### src/rtl/channel_pkg.sv
// Shared definitions for the I/Q channel emulator: phase codes, LFSR taps, saturating helpers.
// Helpers work on int so they stay width-generic; w is the signed result width.
package channel_pkg;

  localparam logic [1:0] PH_IDLE = 2'd0;
  localparam logic [1:0] PH_HEAD = 2'd1;
  localparam logic [1:0] PH_DATA = 2'd2;
  localparam logic [1:0] PH_REST = 2'd3;

  // Fibonacci taps (shift-left form): x^8+x^6+x^5+x^4+1 and x^16+x^14+x^13+x^11+1
  localparam logic [15:0] TAPS_8  = 16'h00B8;
  localparam logic [15:0] TAPS_16 = 16'hB400;

  typedef enum logic [1:0] {
    ST_IDLE = PH_IDLE,
    ST_HEAD = PH_HEAD,
    ST_DATA = PH_DATA,
    ST_REST = PH_REST
  } state_e;

  function automatic logic [15:0] lfsr_taps(input int len);
    return (len == 16) ? TAPS_16 : TAPS_8;
  endfunction

  // The int intermediate is wider than w+1 bits, so the sum can never wrap before clamping.
  function automatic int sat_add(input int a, input int b, input int w);
    int s;
    int hi;
    int lo;
    s  = a + b;
    hi = (1 << (w - 1)) - 1;
    lo = -hi - 1;
    if (s > hi) return hi;
    if (s < lo) return lo;
    return s;
  endfunction

  function automatic int sat_neg(input int a, input int w);
    return sat_add(-a, 0, w);
  endfunction

endpackage

### src/rtl/channel_model_noise_lfsr.sv
// Per-lane noise source: free-running Fibonacci LFSR, low NOISE_BITS sign-extended to W.
// Combinational output from the current LFSR state; advances every non-reset cycle, never stalls.
module noise_lfsr
  import channel_pkg::*;
#(
  parameter int                W          = 4,
  parameter int                LFSR_W     = 8,
  parameter int                NOISE_BITS = 2,
  parameter logic [LFSR_W-1:0] SEED       = 1
) (
  input  logic                clk,
  input  logic                reset,
  output logic signed [W-1:0] noise
);

  localparam logic [LFSR_W-1:0] TAPS = LFSR_W'(lfsr_taps(LFSR_W));

  logic [LFSR_W-1:0] lfsr;

  always_ff @(posedge clk) begin
    if (!reset) begin
      lfsr <= SEED;
    end else begin
      lfsr <= {lfsr[LFSR_W-2:0], ^(lfsr & TAPS)};
    end
  end

  assign noise = {{(W - NOISE_BITS){lfsr[NOISE_BITS-1]}}, lfsr[NOISE_BITS-1:0]};

endmodule

### config.mk
export PLATFORM = asap7
export DESIGN_NAME = noise_lfsr
export DESIGN_NICKNAME = d
export VERILOG_FILES = /design/src/rtl/channel_pkg.sv /design/src/rtl/channel_model_noise_lfsr.sv
export SDC_FILE = /design/constraint.sdc
export NUM_CORES = 1
export LEC_CHECK = 0
export BUFFER_PORTS_ARGS = -buffer_cell BUFx4_ASAP7_75t_R
export CORE_AREA = 1 1 5.1 5.3
export CORNER = WC
export CTS_CLUSTER_DIAMETER = 30
export DETAILED_ROUTE_END_ITERATION = 6
export DIE_AREA = 0 0 6.1 6.3
export HOLD_SLACK_MARGIN = 6.0
export SLEW_MARGIN = 20
export SYNTH_ARGS = -nofsm -noshare
export SYNTH_HDL_FRONTEND = slang
export SYNTH_SLANG_ARGS = --single-unit
export TNS_END_PERCENT = 10
### constraint.sdc
# times in ps, capacitances in fF
create_clock -name clk -period 410 [get_ports clk]
set_clock_uncertainty 15 [all_clocks]
set_input_delay 20.5 -clock clk [delete_from_list [all_inputs] [get_ports clk]]
set_output_delay 20.5 -clock clk [all_outputs]
set_load 2 [all_outputs]
==> flow_summary.ini, run 1 <==
[status]
outcome = completed

[place]
place_area_um2 = 5.28
routabilityCongestion = 0.457
post-dp-hpwl_um = 32.4
preCtsSetupSlack_ps = 183
port_buffers = 5

[finish]
fin_nets = 40
largest_reg_flops = 8
mostFrequentLayoutCell = DFFHQNx1
num_antenna_cells = 0
drive_above_1_share = 0.556
fill_cells = 83
syn_to_final_growth_pct = 34.9
final_cell_mix = 8 x DFFHQNx1, 7 x INVx1, 7 x AND2x2
regMostFlops = lfsr
reg.largest.list = lfsr (8)
finalInstanceArea_um2 = 5.64

[cts]
cts_setup_buffers = 0
cts_hold_buf = 2
post_cts_resized = 0
cts.clk_slew.worst_paths_ps = 23
clk_latency_ps = 54
cts.sink_count = 8
cts_buffers = 3
cts_buffer_depth = 2
cts_root_buf = BUFx2
ctsHtreeMaxLevel = 1
cts_tree = built

[synth]
synth_area_per_cell_um2 = 0.139
ys_seq_area_frac = 0.557
synth_cell_types = 7
syn_nets = 32
synth_seq_cells = 8
netlist_instances = 30
syn_area_um2 = 4.18
ys_warn_count = 1

[critical_path]
worstPathRequired_ps = 375
crit_cells = 2
rr_worst_depth = 3
cp_data_arrival_time_ps = 206
crit_path_end_kind = output pin
crit_chain = INVx1 > BUFx4
start_kind = flop
reg2reg_to = lfsr[0]
cpPeakStageDelay_ps = 76
path_buf_inv = 2
reg2reg_slack_ps = 187
timing.rr.start = lfsr[3]
setup.worst_path.start = lfsr[1]
cp_top_family = flip-flops
setup.worst_path.class = flop to output pin
cp_slowest_cell = DFFHQNx1
crit_fanout = 4

[power]
p_per_area_mw_per_mm2 = 6090
seqPwrFrac = 0.556
switchingPower_uw = 7.48
ir_drop_mv = 1.33
swShare = 0.218
p_comb_frac = 0.109
pwr-share-clk = 0.335
intPower_uw = 26.8
leakage_nw = 64.8

[die]
boundaryPins = 6
start_util = 0.255
die_w_um = 6.10
fp.dieH_um = 6.30
core.rowCount = 15
die_area_um2 = 38.4
core_um2 = 16.4

[timing]
period_share = 0.588
grt_setup_unrepaired = no
hold_viol = 0
finalWorstSetupSlack_ps = 169
fin_crit_ps = 241
fmax_mhz = 4150
setup_viol = 0
tns_ps = 0
relSlewSlack = 0.869
worstMarginPinSlew_ps = 42.1
drv_slew = 0

[worst_hold_path]
hp-class = input pin to flop
holdPathStages = 3
holdPathEnd = lfsr[4]
min-delay-start = reset

[drt]
ant_nets = 0
first_pass_iters = 2
wl_per_cell_um = 0.652
drt-vias-per-instance = 2.92
drt-initial-drc-count = 4
drc = 0
wl_m3_um = 16
wl_m2_um = 17
m4_length_um = 2
vias = 193
routed_wl_um = 43

[global_route]
grt_pass1_vias = 208
grt_overflow = 0
grt_pass1_wl_um = 78
gr-usage-all-layers = 0.0183
grt_max_degree = 9

[run]
maxCapViolations = 0
==> routing by layer <==
layer / up-vias / share of wire / track usage
M7: - / 0 / 0
M5: 0 / 0.14 / 0.0294
M6: 0 / 0 / 0
M1: 89 / - / -
M3: 9 / 0.37 / 0.0277
M2: 88 / 0.40 / 0.0298
M4: 7 / 0.047 / 0.00573
==> worst reg2reg max path: cells and delay by family, from the launching register on <==
family	cells	stage delay (ps)
XOR/XNOR	2	87
flip-flops	1	85
AND/OR/NAND/NOR	1	17
==> per-stage QoR <==
| stage | cells | hold WS, ps | power, mW | util |
|---|---|---|---|---|
| 6_report | 66 | 26.6 | 0.0344 | 0.344 |
| 3_5_place_dp | 61 | 39.5 | 0.0232 | 0.322 |
| 5_1_grt | 66 | 25.9 | 0.0355 | 0.344 |
| 2_1_floorplan | 30 | -2.63 | 0.0222 | - |
| 4_1_cts | 66 | 26.6 | 0.0346 | 0.344 |
| 3_3_place_gp | 61 | 39.7 | 0.0232 | 0.322 |
==> power groups by stage <==
stage	Sequential, mW	Combinational, mW	Clock, mW
floorplan	0.0196	0.00253	0
global placement	0.0197	0.00354	0
detailed placement	0.0197	0.00354	0
CTS	0.0191	0.00380	0.0117
global route	0.0191	0.00392	0.0125
finish	0.0191	0.00374	0.0115
==> Yosys cell counts <==
cell type,number,area [um2]
AND2x2,7,0.612
XNOR2x1,1,0.175
INVx1,7,0.306
DFFHQNx1,8,2.33
NAND2x2,1,0.146
BUFx2,4,0.292
XOR2x2,2,0.321
==> how the worst max path moves through the flow <==
| stage | end | slack, ps |
|---|---|---|
| 6_report | noise[1] | 169 |
| 5_1_grt | noise[2] | 160 |
| 3_3_place_gp | lfsr[0] | 184 |
| 4_1_cts | noise[1] | 167 |
| 2_1_floorplan | lfsr[0] | 188 |
| 3_5_place_dp | lfsr[0] | 183 |
==> cell families after synthesis <==
logic type | Yosys count | share of synthesized area
xor+xnor | 3 | 0.118
buf+inv | 11 | 0.143
simple gates | 8 | 0.181
flops | 8 | 0.557
==> final cells by class <==
| class | instances | area (um2) | share of cell area |
|---|---|---|---|
| Timing Repair Buffer | 7 | 0.656 | 0.116 |
| Multi-Input combinational cell | 11 | 1.25 | 0.222 |
| Inverter | 7 | 0.306 | 0.0543 |
| Clock buffer | 3 | 0.219 | 0.0388 |
| Tap cell | 30 | 0.875 | 0.155 |
| Sequential cell | 8 | 2.33 | 0.413 |
No activity file was read; power rests on OpenSTA's default activity.
==> inputs of run 2 (changes only) <==
- ABC_AREA: unset -> 1
- clock period: 410 -> 245 ps (I/O delays scaled with it)
==> run 2 against run 1 <==
- synthesized cell count is 3.3% lower
- synthesized area up 2.1%
- combinational power grew 81%
- design area increased by 4.1%
- worst hold slack worse by 2.7 ps
- die area unchanged
- clock power grew 71%
- global-route usage up 0.23 points
- first-iteration DRC count is 100% lower
- sequential share of layout area shrank 1.6 points
- critical endpoint is now noise[2]
- highest routed layer unchanged
==> flow_summary.ini, run 2 <==
[timing]
setup_viol = 0
tns_ps = 0
fmax_mhz = 4280
worstMarginPinSlew_ps = 67.8
relSlewSlack = 0.788
period_share = 0.953
grt_setup_unrepaired = no
drv_slew = 0
fin_crit_ps = 233
hold_viol = 0

[die]
fp.dieH_um = 6.30
start_util = 0.260
die_area_um2 = 38.4
core_um2 = 16.4
boundaryPins = 6
core.rowCount = 15
die_w_um = 6.10

[power]
power_uw = 58.8
ir_drop_mv = 2.13
leakage_nw = 62.1
p_per_area_mw_per_mm2 = 10000

[critical_path]
cp_data_arrival_time_ps = 206
worstPathRequired_ps = 218
rr_worst_depth = 4
start_kind = flop
crit_chain = INVx1 > BUFx4
cpPeakStageDelay_ps = 82
timing.rr.start = lfsr[5]
cp_slowest_cell = DFFHQNx1
setup.worst_path.class = flop to output pin
cp-endpoint = noise[2]
reg2reg_slack_ps = 15
crit_path_end_kind = output pin
crit_fanout = 3
reg2reg_to = lfsr[0]
setup.worst_path.start = lfsr[1]

[synth]
yosys.area.top_type_share = 0.546
yosysMostFrequentCell = DFFHQNx1
syn_area_um2 = 4.27
synth_cell_types = 10
syn_nets = 31
synth_seq_cells = 8
async_reset_ff_frac = 0
netlist_instances = 29
yosysTopAreaCell = DFFHQNx1
ys_seq_area_frac = 0.546
yosys-top-cells-count = 8 x DFFHQNx1, 7 x NOR2x1, 4 x BUFx2
ys.flop_type = DFFHQNx1
synthTopCellsByArea = DFFHQNx1 55%, NOR2x1 14%, BUFx2 6.8%
synth_area_per_cell_um2 = 0.147
ys_warn_count = 1

[cts]
cts_buffer_depth = 2
cts.clk_slew.worst_paths_ps = 25
cts.sink_count = 8
clk_latency_ps = 55
ctsHtreeMaxLevel = 1
cts_tree = built
post_cts_resized = 0
cts_root_buf = BUFx2
cts_buffers = 3

[drt]
vias = 210
drt-initial-drc-count = 0
wl_per_cell_um = 0.746
m4_length_um = 2
wl_m3_um = 24
routed_wl_um = 50
wl_m2_um = 20
first_pass_iters = 1
dr.max_layer_used = M5
drc = 0
ant_nets = 0
drt-vias-per-instance = 3.13

[finish]
syn_to_final_growth_pct = 37.5
num_antenna_cells = 0
reg.largest.list = lfsr (8)
regMostFlops = lfsr
largest_reg_flops = 8
final_cell_mix = 8 x DFFHQNx1, 7 x NOR2x1, 7 x BUFx2
finalInstanceArea_um2 = 5.88
fin_nets = 41
drive_above_1_share = 0.459
mostFrequentLayoutCell = DFFHQNx1

[worst_hold_path]
hp-class = input pin to flop

[global_route]
gr-usage-all-layers = 0.0206
grt_overflow = 0
grt_max_degree = 9
grt_pass1_vias = 211
grt_pass1_wl_um = 88

[place]
routabilityCongestion = 0.458
place_area_um2 = 5.51
port_buffers = 5
post-dp-hpwl_um = 35.6

[status]
outcome = completed

[run]
maxCapViolations = 0
run 2: cell types whose count changed after synthesis, sizes merged:
cell / previous run / this run
AOI21: 0 / 1
XOR2: 2 / 1
INV: 7 / 5
NAND2: 1 / 2
AND2: 7 / 0
NOR2: 0 / 7
run 2: report_power, final:
group	total (mW)	internal [mW]	switching (mW)
sequential	0.0323	0.0316	0.000670
clock	0.0197	0.00973	0.00999
combinational	0.00678	0.00341	0.00333
run 2: worst min-delay path by stage:
stage             from       to  slack, ps  cells after the start
6_report         reset  lfsr[0]         24                      5
3_3_place_gp   lfsr[6]  lfsr[7]         57                      1
5_1_grt          reset  lfsr[0]         27                      5
3_5_place_dp   lfsr[6]  lfsr[7]         58                      1
4_1_cts          reset  lfsr[0]         23                      5
2_1_floorplan    reset  lfsr[1]         18                      2
run 2: worst max-delay path: cells and delay by family (launching register included):
kind                   cells  cell delay (ps)
DFF                        1               82
buffers and inverters      2               70
run 2: layer usage:
layer | vias up | GRT usage
M5 | 0 | 0.0207
M4 | 9 | 0.0126
M6 | 0 | 0
M7 | - | 0
M1 | 93 | -
M2 | 100 | 0.0369
M3 | 8 | 0.0334
run 2: timing repair:
action,in CTS,in global routing
setup buffers,0,1
endpoints found under the setup margin,0,3
endpoints found under the hold margin,8,0
hold buffers,1,0
run 2: cell families (layout without fill, tap and decap cells):
group / Yosys count / in the layout / synth area share
flip-flops: 8 / 8 / 0.546
AO/OA/AOI/OAI: 1 / 1 / 0.0273
buffers and inverters: 9 / 17 / 0.133
XOR/XNOR: 2 / 2 / 0.0819
AND/OR/NAND/NOR: 9 / 9 / 0.212
run 2: layout make-up:
cell class | count | area, um2
Sequential cell | 8 | 2.33
Inverter | 5 | 0.277
Tap cell | 30 | 0.875
Fill cell | 82 | 10.5
Multi-Input combinational cell | 12 | 1.37
Clock buffer | 3 | 0.219
Timing Repair Buffer | 9 | 0.802
run 2: metrics by stage:
step / worst slack, ps / hold WS, ps / instances / utilization
floorplan: 14.4 / 18.1 / 29 / -
global placement: 12.6 / 57.2 / 62 / 0.336
CTS: 3.06 / 23.3 / 66 / 0.354
global route: 3.96 / 26.8 / 67 / 0.358
detailed placement: 11.4 / 57.6 / 62 / 0.336
finish: 11.5 / 23.9 / 67 / 0.358
==> inputs of run 3 (changes only) <==
--- a/config.mk
+++ b/config.mk
@@ -12,2 +12,3 @@
 export CTS_CLUSTER_DIAMETER = 30
+export CTS_CLUSTER_SIZE = 10
 export DETAILED_ROUTE_END_ITERATION = 6
==> constraint.sdc (replaced) <==
# times in ps, capacitances in fF
create_clock -name clk -period 245 [get_ports clk]
set_clock_uncertainty 15 [all_clocks]
set_input_delay 49 -clock clk [delete_from_list [all_inputs] [get_ports clk]]
set_output_delay 49 -clock clk [all_outputs]
set_load 2 [all_outputs]
==> run 3 against run 2 <==
- the run now ends with setup timing unresolved
- sequential power barely moved
- power increased by 0.27%
- final cell count stayed put
- sequential cell count unchanged
- via count grew 1.4%
- critical path depth is the same
- sequential share of layout area fell by 0.68 points
- worst setup slack worse by 31 ps
- wire length stayed put
- design area grew 1.7%
- utilization up 0.62 points
- combinational power rose by 8.1%
- largest cell class unchanged
==> flow_summary.ini, run 3 (synthesis gave the netlist of run 2 again) <==
[status]
outcome = finished with violations
violations = setup timing

[die]
core.rowCount = 15
core_um2 = 16.4
boundaryPins = 6
die_area_um2 = 38.4
fp.dieH_um = 6.30
start_util = 0.260
die_w_um = 6.10

[finish]
final_core_util = 0.364
reg.largest.list = lfsr (8)
regMostFlops = lfsr
fin_nets = 41
drive_above_1_share = 0.486
mostFrequentLayoutCell = DFFHQNx1
syn_to_final_growth_pct = 39.9
num_antenna_cells = 0
fill_cells = 79
largest_reg_flops = 8
final_cell_mix = 8 x DFFHQNx1, 7 x NOR2x1, 7 x BUFx2

[place]
routabilityCongestion = 0.460
port_buffers = 5
preCtsSetupSlack_ps = 10.7
post-dp-hpwl_um = 37

[timing]
fmax_mhz = 3780
finalWorstSetupSlack_ps = -19.6
hold_viol = 0
worstMarginPinSlew_ps = 67.9
setup_viol = 4
drv_slew = 0
grt_setup_unrepaired = yes
relSlewSlack = 0.788
period_share = 1.08
fin_crit_ps = 265

[cts]
cts_hold_buf = 0
cts_tree = built
ctsHtreeMaxLevel = 1
cts.clk_slew.worst_paths_ps = 23
cts.sink_count = 8
cts_buffers = 3
clk_latency_ps = 54
cts_buffer_depth = 2
cts_root_buf = BUFx2

[power]
leakage_nw = 64.5
ir_drop_mv = 1.50
p_per_area_mw_per_mm2 = 9860

[drt]
vias = 213
drc = 0
wl_per_cell_um = 0.746
routed_wl_um = 50
drt-vias-per-instance = 3.18
first_pass_iters = 2
drt-initial-drc-count = 1
ant_nets = 0

[critical_path]
cp_slowest_cell = DFFHQNx1
worstPathRequired_ps = 181
crit_fanout = 3
crit_chain = INVx2 > BUFx4f
cpPeakStageDelay_ps = 87
setup.worst_path.class = flop to output pin
cp_data_arrival_time_ps = 201
start_kind = flop
crit_path_end_kind = output pin

[global_route]
grt_pass1_vias = 223
gr-usage-all-layers = 0.0204
grt_pass1_wl_um = 84
grt_max_degree = 9
grt_overflow = 0

[worst_hold_path]
hp-class = input pin to flop

[run]
maxCapViolations = 0
==> run 3: changes by cell type in the layout (fill, tap and decap cells not counted) <==
cell / previous run / this run
BUFx6f: 0 / 1
INVx1: 2 / 1
BUFx4: 5 / 1
INVx2: 2 / 3
BUFx4f: 0 / 3
==> run 3: worst max-delay path, delay by kind of cell, from the launching register on <==
family                 cells  cell delay (ps)
flip-flops                 1               87
buffers and inverters      2               60
==> run 3: routing by layer <==
metal,vias to the layer above,track usage,wire length (um)
M1,92,-,-
M3,8,0.0325,23
M4,7,0.0126,2
M2,106,0.0349,19
M6,0,0,0
M7,-,0,0
M5,0,0.0229,4
==> run 3: timing repair <==
item                       4_1_cts  5_1_grt
setup buffers                    1        1
hold endpoints to repair         0        0
resized for setup                6        0
setup endpoints to repair        4        4
==> run 3: stage by stage <==
stage | instance area, um2 | power, mW | hold slack [ps] | cells | TNS, ps
2_1_floorplan | 4.27 | 0.0379 | 54.8 | 29 | 0
3_3_place_gp | 5.51 | 0.0396 | 56.8 | 62 | 0
3_5_place_dp | 5.51 | 0.0396 | 57.6 | 62 | 0
4_1_cts | 5.90 | 0.0590 | 39.3 | 66 | -69.8
5_1_grt | 5.98 | 0.0607 | 39.4 | 67 | -92.1
6_report | 5.98 | 0.0589 | 39.5 | 67 | -69.4
==> run 3: report_power, final <==
part / internal [mW] / total, mW / leakage (nW) / switching (mW)
clock network: 0.00972 / 0.0193 / 2.83 / 0.00955
logic: 0.00372 / 0.00733 / 40.1 / 0.00357
registers: 0.0316 / 0.0323 / 21.6 / 0.000715
==> run 3: final cells by class <==
type                       instances  area [um2]  share of cell area
multi-input combinational         12        1.37               0.229
sequential                         8        2.33               0.390
tap                               30       0.875               0.146
clock buffer                       3       0.219              0.0366
timing repair buffer               9       0.889               0.149
inverter                           5       0.292              0.0488
==> run 3: worst paths after layout <==
kind              slack [ps]        to     from  cells past startpoint
setup reg to reg          14   lfsr[0]  lfsr[5]                      4
hold / removal            39   lfsr[4]    reset                      3
hold reg to reg           57   lfsr[3]  lfsr[2]                      1
setup / recovery         -20  noise[1]  lfsr[1]                      2
